===== src/rtl/tpu_pkg.sv =====
// Shared widths, accumulator limits and FSM state encoding for the dot-product accumulator.
package tpu_pkg;

  localparam int OP_W      = 8;
  localparam int PROD_W    = 2 * OP_W;
  localparam int ACC_W     = 18;
  localparam int FRAC_BITS = 8;

  localparam logic signed [ACC_W-1:0] ACC_MAX = 18'sh1FFFF;
  localparam logic signed [ACC_W-1:0] ACC_MIN = 18'sh20000;

  typedef logic [1:0] state_t;
  localparam state_t ST_IDLE  = 2'd0;
  localparam state_t ST_ACCUM = 2'd1;
  localparam state_t ST_DONE  = 2'd2;

endpackage


===== src/rtl/dot_acc_q10_8_sat_add_acc.sv =====
// Combinational Q10.8 accumulator + Q8.8 product adder with overflow flag.
// ACC_SATURATE_EN defined: clamp to [ACC_MIN, ACC_MAX]; undefined: two's-complement wrap, flag 0.
module sat_add_acc
  import tpu_pkg::*;
(
  input  logic [ACC_W-1:0]  i_acc,
  input  logic [PROD_W-1:0] i_add,
  output logic [ACC_W-1:0]  o_sum,
  output logic              o_ovf
);

`ifdef ACC_SATURATE_EN
  logic [ACC_W:0] w_sum_ext;

  // One guard bit: disagreement between the top two bits means the 18-bit range was left.
  assign w_sum_ext = {i_acc[ACC_W-1], i_acc} + {{(ACC_W+1-PROD_W){i_add[PROD_W-1]}}, i_add};
  assign o_ovf     = w_sum_ext[ACC_W] ^ w_sum_ext[ACC_W-1];
  assign o_sum     = !o_ovf ? w_sum_ext[ACC_W-1:0]
                   : (w_sum_ext[ACC_W] ? ACC_MIN : ACC_MAX);
`else
  assign o_sum = i_acc + {{(ACC_W-PROD_W){i_add[PROD_W-1]}}, i_add};
  assign o_ovf = 1'b0;
`endif

endmodule


===== src/rtl/dot_acc_q10_8.sv =====
// Sequential signed Q4.4 x Q4.4 dot-product accumulator with Q10.8 valid/ready result.
// Optional clamping on overflow (sticky ovf) when ACC_SATURATE_EN is defined.
//
//  state    | meaning
//  ST_IDLE  | waiting for start; no input or output handshake
//  ST_ACCUM | accepting operand pairs until VEC_LEN beats have been summed
//  ST_DONE  | result presented on acc_out until out_ready
module dot_acc_q10_8
  import tpu_pkg::*;
#(
  parameter int VEC_LEN = 4,
  parameter int CNT_W   = $clog2(VEC_LEN) + 1
) (
  input  logic             clk,
  input  logic             rst,
  input  logic             start,
  input  logic             in_valid,
  output logic             in_ready,
  input  logic [OP_W-1:0]  a,
  input  logic [OP_W-1:0]  b,
  output logic             out_valid,
  input  logic             out_ready,
  output logic [ACC_W-1:0] acc_out,
  output logic             busy,
  output logic             ovf
);

  localparam logic [CNT_W-1:0] LAST_BEAT = CNT_W'(VEC_LEN - 1);

  state_t             r_state;
  logic [ACC_W-1:0]   r_acc;
  logic [CNT_W-1:0]   r_cnt;
  logic               r_ovf;

  logic signed [PROD_W-1:0] w_prod;
  logic [ACC_W-1:0]         w_sum;
  logic                     w_sum_ovf;
  logic                     w_beat;

  assign w_prod = $signed(a) * $signed(b);
  assign w_beat = in_valid & in_ready;

  sat_add_acc u_sat_add_acc (
    .i_acc (r_acc),
    .i_add (w_prod),
    .o_sum (w_sum),
    .o_ovf (w_sum_ovf)
  );

  always_ff @(posedge clk) begin
    if (rst) begin
      r_state <= ST_IDLE;
      r_acc   <= '0;
      r_cnt   <= '0;
      r_ovf   <= 1'b0;
    end else begin
      case (r_state)
        ST_IDLE: begin
          if (start) begin
            r_state <= ST_ACCUM;
            r_acc   <= '0;
            r_cnt   <= '0;
            r_ovf   <= 1'b0;
          end
        end
        ST_ACCUM: begin
          if (w_beat) begin
            r_acc <= w_sum;
            r_cnt <= r_cnt + CNT_W'(1);
            r_ovf <= r_ovf | w_sum_ovf;
            if (r_cnt == LAST_BEAT) r_state <= ST_DONE;
          end
        end
        ST_DONE: begin
          // start arriving with the handshake is dropped: only IDLE honours start.
          if (out_ready) r_state <= ST_IDLE;
        end
        default: r_state <= ST_IDLE;
      endcase
    end
  end

  assign in_ready  = (r_state == ST_ACCUM);
  assign out_valid = (r_state == ST_DONE);
  assign busy      = (r_state == ST_ACCUM) || (r_state == ST_DONE);
  assign acc_out   = r_acc;
  assign ovf       = r_ovf;

endmodule

===== config.mk =====
export PLATFORM = asap7
export DESIGN_NAME = dot_acc_q10_8
export DESIGN_NICKNAME = d
export VERILOG_FILES = /design/src/rtl/tpu_pkg.sv /design/src/rtl/dot_acc_q10_8_sat_add_acc.sv /design/src/rtl/dot_acc_q10_8.sv
export SDC_FILE = /design/constraint.sdc
export NUM_CORES = 1
export LEC_CHECK = 0
export ABC_AREA = 0
export BUFFER_PORTS_ARGS = -buffer_cell BUFx2_ASAP7_75t_R
export CAP_MARGIN = 20
export CORE_MARGIN = 1.2
export CORE_UTILIZATION = 48
export CORNER = WC
export CTS_CLUSTER_SIZE = 30
export DETAILED_ROUTE_END_ITERATION = 8
export PLACE_DENSITY = 0.68
export REMOVE_ABC_BUFFERS = 1
export SETUP_SLACK_MARGIN = 50.0
export SLEW_MARGIN = 40
export SYNTH_ARGS = -nofsm -noshare
export SYNTH_HDL_FRONTEND = slang
export SYNTH_SLANG_ARGS = --single-unit

===== constraint.sdc =====
# times in ps, capacitances in fF
create_clock -name clk -period 1695 [get_ports clk]
set_input_delay 339 -clock clk [delete_from_list [all_inputs] [get_ports clk]]
set_output_delay 339 -clock clk [all_outputs]
set_load 2 [all_outputs]

== Word level (Yosys, flattened, before mapping) ==
Cells that the tools add are included.
Word-level totals
  memory bits (writable): 0
  latch bits: 0
  ROM bits: 0
  memories: 0
  output and inout bits: 22
  logic and storage cells: 30
  register bits: 23
  input bits: 21
Operators by class
  add/subtract/negate cells: 2
  bitwise operators: 1
  equal/unequal tests: 7
  shift-type cells: 0
  multiply operators: 1
  $lt $le $gt $ge: 0
  reduce and logical (&&, ||, !) cells: 5
  divide/modulo/power cells: 0
  multiplexer cells: 11
Operators by type and width (count)
  2-to-1 mux 18 bit: 2
  case mux 18 bit (2 select lines): 1
  adder 18 bit: 1
  multiplier 8 x 8 -> 16 bit: 1
  2-to-1 mux 2 bit: 4
  2-to-1 mux 3 bit: 2
  != test 2 x 1 -> 1 bit (second input constant): 3
  case mux 2 bit (3 select lines): 1
  case mux 3 bit (2 select lines): 1
  AND reduction 4 bit: 1
  adder 3 x 1 -> 3 bit (second input constant): 1
  equality test 3 x 2 -> 1 bit (second input constant): 1
  AND reduction 3 bit: 1
  equality test 2 x 1 -> 1 bit (second input constant): 1
  equality test 2 bit (second input constant): 1
  zero test 2 bit: 1
  != test 2 bit (second input constant): 1
  nonzero test 2 bit: 1
  bitwise AND 1 bit: 1
  logical OR 1 bit: 1

== Logic depth before layout (Yosys ltp) ==
Gate-level depths: netlist of run 1.
  word-level depth: 4
  depth in mapped cells: 26
  mapped depth without buffers: 25

== By module ==
From an unflattened synthesis of run 1, not the netlist that was laid out.
Second synthesis, totals
  cell total of the unflattened synthesis: 592
  area total of the unflattened synthesis: 67.724 um2
Modules (own cells, without submodules)
  dot_acc_q10_8: seq. area each 6.998 um2, area each 54.194 um2, cells each 478, times used 1
  sat_add_acc: seq. area each 0.000 um2, area each 13.530 um2, cells each 114, times used 1

== Least setup slack after synthesis of run 1 ==
OpenSTA, ideal clock, no wires.
  path type: input port to flip-flop
  from: in b[0]
  to: reg r_acc[16], in the netlist acc_out[16]
  library setup time: 30.0 ps
  path slack: 52.4 ps
  required time: 1665.0 ps
  arrival time: 1612.5 ps
  stages on the path: 26
  path buffers: 2
  cells stage by stage: BUFx3 > BUFx2 > NAND2x1 > XNOR2x2 > FAx1 > XOR2x2 > FAx1 > INVx1 > FAx1 > INVx1 > FAx1 > FAx1 > INVx1 > AO211x2 > AO32x1 > AND4x1 > OA21x2 > AO21x1 > INVx1 > FAx1 > MAJx2 > MAJx2 > MAJx2 > NAND3x1 > AND4x1 > AO221x1
On the way
  longest elaborated chain between the ends: 4
Ends and longest elaborated chain
  from (decl): line dot_acc_q10_8.sv:20  | input logic [OP_W-1:0] b,
  multiplier 8 x 8 -> 16 bit: line dot_acc_q10_8.sv:40  | assign w_prod = $signed(a) * $signed(b);
  adder 18 bit: line dot_acc_q10_8_sat_add_acc.sv:21  | assign o_sum = i_acc + {{(ACC_W-PROD_W){i_add[PROD_W-1]}}, i_add};
  2-to-1 mux 18 bit: line dot_acc_q10_8.sv:67  | if (w_beat) begin
  case mux 18 bit (2 select lines): line dot_acc_q10_8.sv:57  | case (r_state)
  to (signal assigned): line dot_acc_q10_8.sv:68  | r_acc <= w_sum;
  to (decl): line dot_acc_q10_8.sv:31  | logic [ACC_W-1:0] r_acc;
Every way passes these cells. The select of a mux whose other input is x is not followed.
A chain may end at the register's enable or synchronous reset.

== Worst setup path after layout of run 1 ==
Ends and elaborated chain as after synthesis.

==> results of run 1 <==
per-layer routing:
layer	global-route usage	vias up	wire length, um
M1	-	1999	-
M2	0.175	2851	497
M3	0.165	251	672
M4	0.00920	20	96
M5	0.00705	0	13
M6	0	0	0
M7	0	-	0
kinds of logic after synthesis:
group	Yosys count	share of synthesized area
buf+inv	138	0.107
compound gates	127	0.237
fa+ha+maj	65	0.175
simple gates	206	0.270
flops	23	0.0966
other cells	1	0.000630
xor+xnor	49	0.113
stage by stage:
stage	util	hold WS, ps
detailed placement	0.538	109
global placement	0.525	107
global route	0.542	116
floorplan	-	102
CTS	0.541	110
finish	0.542	110
layout by cell type (no fill, tap or decap), types with 2 or more instances in the layout:
cell type,count
MAJx2,15
AND4x1,12
OR2x2,14
BUFx3,3
AOI21x1,5
AND2x2,75
NOR2x1,23
AND3x1,32
BUFx2,75
AOI211x1,4
OR3x1,12
XNOR2x2,31
BUFx4,3
FAx1,50
OR4x1,8
OAI21x1,10
AO21x1,14
AO32x1,6
AO211x2,10
OA22x2,3
NOR3x1,3
OAI22x1,4
INVx1,100
XOR2x2,17
AO221x1,6
OA211x2,23
DFFHQNx1,23
OR5x1,3
OA21x2,31
AOI221x1,2
NAND2x1,22
OA31x2,2
critical path, stage by stage:
cell and delay, ps:
BUFx2 46, BUFx2 63, AND3x1 55, FAx1 102, XOR2x2 72, FAx1 87, INVx1 30, FAx1 43
INVx1 30, FAx1 115, FAx1 69, INVx1 49, AO211x2 45, AO32x1 50, AND4x1 33, OA21x2 38
AO21x1 33, INVx1 19, FAx1 39, MAJx2 57, MAJx2 47, MAJx2 50, NAND3x1 33, AND4x1 50
AO221x1 31
registers in the layout, summed over array words and instances, names as in the netlist:
register and count:
acc_out 18, r_cnt 3, r_state 2
power breakdown:
group          switching [mW]  internal [mW]
clock                 0.00403        0.00444
combinational          0.0960          0.103
sequential            0.00284         0.0158
worst paths after layout:
kind	start	to
max	b[0]	acc_out[16]$_SDFFE_PP0P_
min	r_cnt[2]$_SDFFE_PP0P_	r_cnt[2]$_SDFFE_PP0P_
max reg2reg	acc_out[0]$_SDFFE_PP0P_	acc_out[16]$_SDFFE_PP0P_
min reg2reg	r_cnt[2]$_SDFFE_PP0P_	r_cnt[2]$_SDFFE_PP0P_
layout make-up:
cell class                 instances  area [um2]  share of cell area
tap                               86        2.51              0.0334
multi-input combinational        447        55.3               0.735
inverter                         100        4.37              0.0582
timing repair buffer              78        5.73              0.0763
tie                                1      0.0437            0.000582
clock buffer                       4       0.510             0.00679
sequential                        23        6.71              0.0893
==> reports/results.ini, run 1 <==
[final_layout]
syn2layout_area_growth_pct = 8.23
stdcell_count = 739
fin_area_um2 = 75.1
antenna_cells = 0
nets = 725
drive_above_1_share = 0.473
n_fill_cell = 771

[routing]
drtIter0Drc = 123
dr_total_vias = 5121
drc_errors = 0
firstDrtPassIters = 4
drt-vias-per-instance = 6.93
antenna_left = 0
wirelength_um = 1280
wl_per_cell_um = 1.73

[clock_network]
cts_buffer_depth = 2
post-cts-setup-buffer-count = 0
cts.sinks = 23
clock_latency_ps = 77
hold_buffers = 0
cts-root-buf = BUFx4
tritoncts = done
cts_buffers = 3
cts.clk_slew.worst_paths_ps = 39
cts_resized = 0
htreeDepth = 1

[timing]
tightest_slew_ps = 164
rsz0062_at_grt = false
relSlewSlack = 0.486
fin_setup_tns_ps = 0
hold_violations = 0
setup_viol = 0
clock.fmax_mhz = 636
finalCritPeriodShare = 0.928
fin_crit_ps = 1573
drv_slew = 0
clock-skew-final_ps = 3.80
timing.final.ws_setup_ps = 122

[power]
leakage_nw = 833
total_power_mw = 0.226
pwr_density_cell_nw_per_um2 = 3010
peakVddDrop_uv = 1020

[critical_path]
reg2reg_depth = 24
critPathKind = in -> reg
critPathRequiredTime_ps = 1752
r2r_slack_ps = 581
cp.arrival_ps = 1630
cp-end-kind = register
cp-start-kind = input pin
path_max_fanout = 11

[synth]
synth_most_common_cell = INVx1
netlist_instances = 609
synthFlopType = DFFHQNx1
synth-seq-cells = 23
synth_top_cell_area_share = 0.147
synth.largest_area_cell = FAx1
async_reset_ff_frac = 0
netlist_area_um2 = 69.4
synth_warnings = 1
yosys-top-cells-count = INVx1 (100), AND2x2 (75), FAx1 (50)
postSynthAreaPerCell_um2 = 0.114
synth_cell_types = 43
synth-seq-area-share = 0.0966
synth_area_leaders = FAx1 (15%), DFFHQNx1 (9.7%), AND2x2 (9.5%)

[floorplanning]
die_x_um = 14.4
ios = 43
initial_utilization = 0.501
row_count = 43
dieArea_um2 = 208
die_y_um = 14.4
core-area_um2 = 139

[min_path]
hold_class = reg -> reg
min_path_cells = 2

[outcome]
outcome = finished clean

[grt]
grt_pass1_wl_um = 2160
grt_pass1_vias = 4902
grt_max_degree = 18
grt_use_total = 0.0744
grt-ovfl-total = 0

[place]
pre_cts_ws_ps = 29.5
numPortBuffers = 41
routabilityCongestion = 0.540
dpl_cell_area_um2 = 74.5
place_hpwl_um = 1100
numPlacedInstances = 733

[flow_run]
drv_cap = 0

Power figures use the tool's default switching activity.
==> run 2: changes to the inputs <==
--- a/config.mk
+++ b/config.mk
@@ -8,6 +8,7 @@
 export ABC_AREA = 0
 export BUFFER_PORTS_ARGS = -buffer_cell BUFx2_ASAP7_75t_R
 export CAP_MARGIN = 20
+export CORE_ASPECT_RATIO = 1.5
 export CORE_MARGIN = 1.2
 export CORE_UTILIZATION = 48
 export CORNER = WC
==> run 2 against run 1 <==
  * First-iteration DRC count shrank 3.3%
  * Worst setup slack gained 11 ps
  * Global-route usage is essentially flat
  * Routed wire length shrank 1.6%
  * Critical endpoint unchanged
==> reports/results.ini, run 2 (synthesized netlist as in run 1, its figures left out) <==
[timing]
rsz0062_at_grt = false  ; unchanged
fin_crit_ps = 1562  ; was 1573 ps
relSlewSlack = 0.448  ; was 0.486
hold_slack_ps = 110  ; about the same
clock-skew-final_ps = 6.08  ; was 3.80 ps
tightest_slew_ps = 177  ; was 164 ps
finalCritPeriodShare = 0.921  ; was 0.928
hold_violations = 0  ; unchanged
setup_viol = 0  ; unchanged
fin_setup_tns_ps = 0  ; unchanged
clock.fmax_mhz = 640  ; was 636 MHz
drv_slew = 0  ; unchanged
timing.final.ws_setup_ps = 133  ; was 122 ps

[final_layout]
fin_area_um2 = 75.8  ; was 75.1 um2
ff_latch_area_um2 = 6.71  ; unchanged
postLayoutCoreUtil = 0.542  ; about the same
syn2layout_area_growth_pct = 9.16  ; was 8.23%
antenna_cells = 0  ; unchanged
final_cell_mix = INVx1 (99), BUFx2 (76), AND2x2 (75), FAx1 (50), AND3x1 (32)  ; was INVx1 (100), AND2x2 (75), BUFx2 (75), FAx1 (50), AND3x1 (32)
n_fill_cell = 805  ; was 771
drive_above_1_share = 0.473  ; about the same
nets = 723  ; was 725
stdcell_count = 757  ; was 739
layout_commonest_cell = INVx1  ; unchanged
multi_input_comb_area_um2 = 55.3  ; unchanged
largest_register_ffs = 18  ; unchanged

[floorplanning]
dieArea_um2 = 209  ; was 208 um2
row_count = 53  ; was 43
ios = 43  ; unchanged
die_y_um = 17.1  ; was 14.4 um
die_x_um = 12.2  ; was 14.4 um
core-area_um2 = 140  ; was 139 um2
initial_utilization = 0.496  ; was 0.501

[critical_path]
reg2reg_depth = 24  ; unchanged
path_max_fanout = 11  ; unchanged
cp.arrival_ps = 1619  ; was 1630 ps
reg2reg_to = acc_out[16]$_SDFFE_PP0P_  ; unchanged
critPathLaunch = a[0]  ; was b[0]
r2r_slack_ps = 579  ; was 581 ps
critPathRequiredTime_ps = 1753  ; was 1752 ps
cp-start-kind = input pin  ; unchanged
critPathKind = in -> reg  ; unchanged
rr_startpoint = acc_out[0]$_SDFFE_PP0P_  ; unchanged
cp-end-kind = register  ; unchanged

[clock_network]
cts_buffer_depth = 2  ; unchanged
cts-root-buf = BUFx4  ; unchanged
cts_buffers = 3  ; unchanged
post-cts-setup-buffer-count = 0  ; unchanged
tritoncts = done  ; unchanged
cts.sinks = 23  ; unchanged
hold_buffers = 0  ; unchanged
htreeDepth = 1  ; unchanged
clock_latency_ps = 80  ; was 77 ps
cts_resized = 0  ; unchanged
cts.clk_slew.worst_paths_ps = 43  ; was 39 ps

[min_path]
min_from = acc_out[4]$_SDFFE_PP0P_  ; was r_cnt[2]$_SDFFE_PP0P_
hold_end = acc_out[4]$_SDFFE_PP0P_  ; was r_cnt[2]$_SDFFE_PP0P_
min_path_cells = 2  ; unchanged
hold_class = reg -> reg  ; unchanged

[outcome]
outcome = finished clean  ; unchanged

[flow_run]
drv_cap = 0  ; unchanged

[place]
numPlacedInstances = 753  ; was 733
pre_cts_ws_ps = 41.5  ; was 29.5 ps
place_hpwl_um = 1110  ; was 1100 um
numPortBuffers = 41  ; unchanged
routabilityCongestion = 0.538  ; was 0.540
dpl_cell_area_um2 = 75.0  ; was 74.5 um2

[routing]
wl_per_cell_um = 1.66  ; was 1.73 um
dr_total_vias = 5049  ; was 5,121
drtIter0Drc = 119  ; was 123
drc_errors = 0  ; unchanged
antenna_left = 0  ; unchanged
firstDrtPassIters = 5  ; was 4
drt-vias-per-instance = 6.67  ; was 6.93
wirelength_um = 1260  ; was 1280 um

[grt]
grt_pass1_wl_um = 2160  ; about the same
grt-ovfl-total = 0  ; unchanged
grt_max_degree = 20  ; was 18
grt_use_total = 0.0747  ; was 0.0744
grt_pass1_vias = 4973  ; was 4,902

[power]
pwr_density_cell_nw_per_um2 = 3020  ; was 3010 nW/um2
leakage_nw = 835  ; was 833 nW
total_power_mw = 0.229  ; was 0.226 mW
peakVddDrop_uv = 1520  ; was 1020 uV

run 2: cell types whose count changed in the layout (fill, tap and decap cells not counted):
cell / change
INVx2: +1
INVx1: -1
BUFx3: -3
BUFx2: +1
BUFx10: -1
BUFx24: +1
run 2: worst max path at each step:
stage,slack (ps),depth (start not counted),end
floorplan,122,23,acc_out[16]$_SDFFE_PP0P_
global placement,52,24,acc_out[16]$_SDFFE_PP0P_
detailed placement,41,26,acc_out[16]$_SDFFE_PP0P_
CTS,129,26,acc_out[16]$_SDFFE_PP0P_
global route,74,26,acc_out[16]$_SDFFE_PP0P_
finish,133,26,acc_out[16]$_SDFFE_PP0P_
run 2: layout make-up:
type / count / area share
clock buffer: 4 / 0.00981
inverter: 100 / 0.0579
multi-input combinational: 447 / 0.729
sequential: 23 / 0.0885
tap: 106 / 0.0408
tie: 1 / 0.000577
timing repair buffer: 76 / 0.0731
run 2: layer usage:
| layer | global-route usage | routed length [um] | vias up | share of wire |
|---|---|---|---|---|
| M1 | - | - | 1998 | - |
| M2 | 0.151 | 425 | 2814 | 0.34 |
| M3 | 0.175 | 725 | 199 | 0.58 |
| M4 | 0.00985 | 64 | 38 | 0.051 |
| M5 | 0.0218 | 44 | 0 | 0.035 |
| M6 | 0 | 0 | 0 | 0 |
| M7 | 0 | 0 | - | 0 |
run 2: worst max-delay path, stage by stage:
cell,delay (ps)
BUFx2,42
AND2x2,44
FAx1,35
INVx1,29
FAx1,104
XOR2x2,73
FAx1,84
INVx1,29
FAx1,42
INVx1,29
FAx1,119
FAx1,71
INVx1,49
AO211x2,46
AO32x1,50
AND4x1,33
OA21x2,38
AO21x1,33
INVx1,19
FAx1,38
MAJx2,57
MAJx2,47
MAJx2,50
NAND3x1,32
AND4x1,51
AO221x1,31
run 2: power by group:
group	internal, mW	switching, mW
registers	0.0158	0.00273
logic	0.102	0.0958
clock network	0.00714	0.00436
==> run 3: changes to the inputs <==
--- a/config.mk
+++ b/config.mk
@@ -8,13 +8,16 @@
 export ABC_AREA = 0
 export BUFFER_PORTS_ARGS = -buffer_cell BUFx2_ASAP7_75t_R
 export CAP_MARGIN = 20
-export CORE_ASPECT_RATIO = 1.5
+export CELL_PAD_IN_SITES_DETAIL_PLACEMENT = 0
+export CELL_PAD_IN_SITES_GLOBAL_PLACEMENT = 1
+export CORE_ASPECT_RATIO = 0.6
 export CORE_MARGIN = 1.2
 export CORE_UTILIZATION = 48
 export CORNER = WC
 export CTS_CLUSTER_SIZE = 30
 export DETAILED_ROUTE_END_ITERATION = 8
-export PLACE_DENSITY = 0.68
+export PLACE_DENSITY_LB_ADDON = 0.1
+export RECOVER_POWER = 50
 export REMOVE_ABC_BUFFERS = 1
 export SETUP_SLACK_MARGIN = 50.0
 export SLEW_MARGIN = 40
==> run 3 against run 2 <==
  * Sequential share of layout area rose by 0.14 points
  * Global-route usage rose by 0.55 points
  * Maximum frequency fell by 0.45%
  * Clock power fell by 25%
  * Sequential power barely moved
  * Critical path type unchanged
  * Critical endpoint unchanged
  * Largest cell class unchanged
  * Largest power group unchanged
==> reports/results.ini, run 3 (synthesized netlist as in run 1, its figures left out) <==
[critical_path]
critPathKind = in -> reg  ; unchanged
critPathMaxStageDelay_ps = 120  ; was 119 ps
cp.arrival_ps = 1629  ; was 1619 ps
cp-start-kind = input pin  ; unchanged
cpMaxStageDelayCell = FAx1  ; unchanged
cp-end-kind = register  ; unchanged
crit_buf_inv = 5  ; was 6
cp_common_cell = FAx1  ; unchanged
path_max_fanout = 14  ; was 11
critPathRequiredTime_ps = 1755  ; was 1753 ps
critPathTopFamily = adder cells  ; unchanged

[power]
total_power_mw = 0.229  ; about the same
p_sw_frac = 0.453  ; was 0.450
peakVddDrop_uv = 1360  ; was 1520 uV
leakage_nw = 833  ; was 835 nW
combinationalPowerShare = 0.881  ; was 0.868
p_int_mw = 0.124  ; was 0.125 mW
pwr_density_cell_nw_per_um2 = 3060  ; was 3020 nW/um2
switchingPower_mw = 0.103  ; about the same
seqPwrFrac = 0.081  ; about the same
power.share.clock = 0.038  ; was 0.050

[timing]
drv_slew = 0  ; unchanged
clock.fmax_mhz = 637  ; was 640 MHz
fin_setup_tns_ps = 0  ; unchanged
fin_crit_ps = 1569  ; was 1562 ps
finalCritPeriodShare = 0.925  ; was 0.921
clock-skew-final_ps = 5.56  ; was 6.08 ps
rsz0062_at_grt = false  ; unchanged
tightest_slew_ps = 200  ; was 177 ps
setup_viol = 0  ; unchanged
hold_slack_ps = 108  ; was 110 ps
relSlewSlack = 0.376  ; was 0.448
hold_violations = 0  ; unchanged

[routing]
dr_total_vias = 5175  ; was 5,049
wirelength_um = 1350  ; was 1260 um
wl_per_cell_um = 1.88  ; was 1.66 um
drt-vias-per-instance = 7.19  ; was 6.67
antenna_left = 0  ; unchanged
firstDrtPassIters = 3  ; was 5
drc_errors = 0  ; unchanged
drtIter0Drc = 139  ; was 119

[grt]
grt_pass1_vias = 4870  ; was 4,973
grt_pass1_wl_um = 2260  ; was 2160 um
grt_max_degree = 20  ; unchanged
grt-ovfl-total = 0  ; unchanged
grt_use_total = 0.0802  ; was 0.0747

[clock_network]
cts.clk_slew.worst_paths_ps = 38  ; was 43 ps
post-cts-setup-buffer-count = 0  ; unchanged
htreeDepth = 1  ; unchanged
cts_resized = 0  ; unchanged
clock_latency_ps = 79  ; was 80 ps
hold_buffers = 0  ; unchanged
tritoncts = done  ; unchanged
cts.sinks = 23  ; unchanged
cts-root-buf = BUFx4  ; unchanged
cts_buffers = 3  ; unchanged
cts_buffer_depth = 2  ; unchanged

[final_layout]
nets = 726  ; was 723
layout_commonest_cell = INVx1  ; unchanged
largest_register_ffs = 18  ; unchanged
syn2layout_area_growth_pct = 7.44  ; was 9.16%
antenna_cells = 0  ; unchanged
final_cell_mix = INVx1 (100), BUFx2 (79), AND2x2 (75), FAx1 (50), AND3x1 (32)  ; was INVx1 (99), BUFx2 (76), AND2x2 (75), FAx1 (50), AND3x1 (32)
drive_above_1_share = 0.474  ; was 0.473

[place]
routabilityCongestion = 0.578  ; was 0.538
place_hpwl_um = 1160  ; was 1110 um
numPortBuffers = 41  ; unchanged

[floorplanning]
row_count = 33  ; was 53
core-area_um2 = 138  ; was 140 um2
dieArea_um2 = 210  ; was 209 um2
initial_utilization = 0.504  ; was 0.496
die_y_um = 11.7  ; was 17.1 um
ios = 43  ; unchanged
die_x_um = 17.9  ; was 12.2 um

[flow_run]
drv_cap = 0  ; unchanged

[outcome]
outcome = finished clean  ; unchanged

[min_path]
hold_class = reg -> reg  ; unchanged

## run 3: changes by cell type in the layout (fill, tap and decap cells not counted), sizes merged
cell  change
BUF       +3
## run 3: final timing paths
check / startpoint / to / slack (ps) / cells after the start
worst min register to register: acc_out[4]$_SDFFE_PP0P_ / acc_out[4]$_SDFFE_PP0P_ / 108 / 2
worst max register to register: acc_out[0]$_SDFFE_PP0P_ / acc_out[16]$_SDFFE_PP0P_ / 592 / 24
worst max-delay path: b[1] / acc_out[16]$_SDFFE_PP0P_ / 126 / 25
worst min-delay path: acc_out[4]$_SDFFE_PP0P_ / acc_out[4]$_SDFFE_PP0P_ / 108 / 2
## run 3: power groups by stage
stage,sequential (mW),clock (mW),combinational (mW)
6_report,0.0186,0.00867,0.201
5_1_grt,0.0188,0.00922,0.213
4_1_cts,0.0186,0.00878,0.202
3_5_place_dp,0.0191,0,0.202
3_3_place_gp,0.0191,0,0.189
2_1_floorplan,0.0187,0,0.170
## run 3: worst register-to-register path: stages (launching register included)
cell and delay [ps]:
DFFHQNx1 96, OR3x1 60, FAx1 38, INVx1 27, FAx1 33, INVx1 40, FAx1 38, INVx1 32
MAJx2 51, MAJx2 46, FAx1 46, INVx1 50, AO211x2 45, AO32x1 50, AND4x1 33, OA21x2 39
AO21x1 34, INVx1 19, FAx1 40, MAJx2 58, MAJx2 47, MAJx2 50, NAND3x1 33, AND4x1 52
AO221x1 32
## run 3: area by class of cell
| cell class | instances | area, um2 |
|---|---|---|
| tie | 1 | 0.0437 |
| sequential | 23 | 6.71 |
| multi-input combinational | 447 | 55.3 |
| fill | 768 | 63.0 |
| timing repair buffer | 79 | 5.76 |
| tap | 66 | 1.92 |
| inverter | 100 | 4.37 |
| clock buffer | 4 | 0.510 |
## run 3: through the flow
stage | worst slack [ps] | area [um2] | std cells | utilization
2_1_floorplan | 122 | 66.4 | 571 | -
3_3_place_gp | 38.9 | 72.1 | 689 | 0.524
3_5_place_dp | 32.8 | 73.9 | 714 | 0.537
4_1_cts | 118 | 74.4 | 718 | 0.541
5_1_grt | 59.6 | 74.6 | 720 | 0.542
6_report | 126 | 74.6 | 720 | 0.542
## run 3: routing by layer
metal  up-vias  wire length [um]  global-route usage
M1        1999                 -                   -
M3         240               584               0.143
M5           0                32              0.0127
M6           0                 0                   0
M7           -                 0                   0
M2        2909               636               0.219
M4          27               100              0.0143
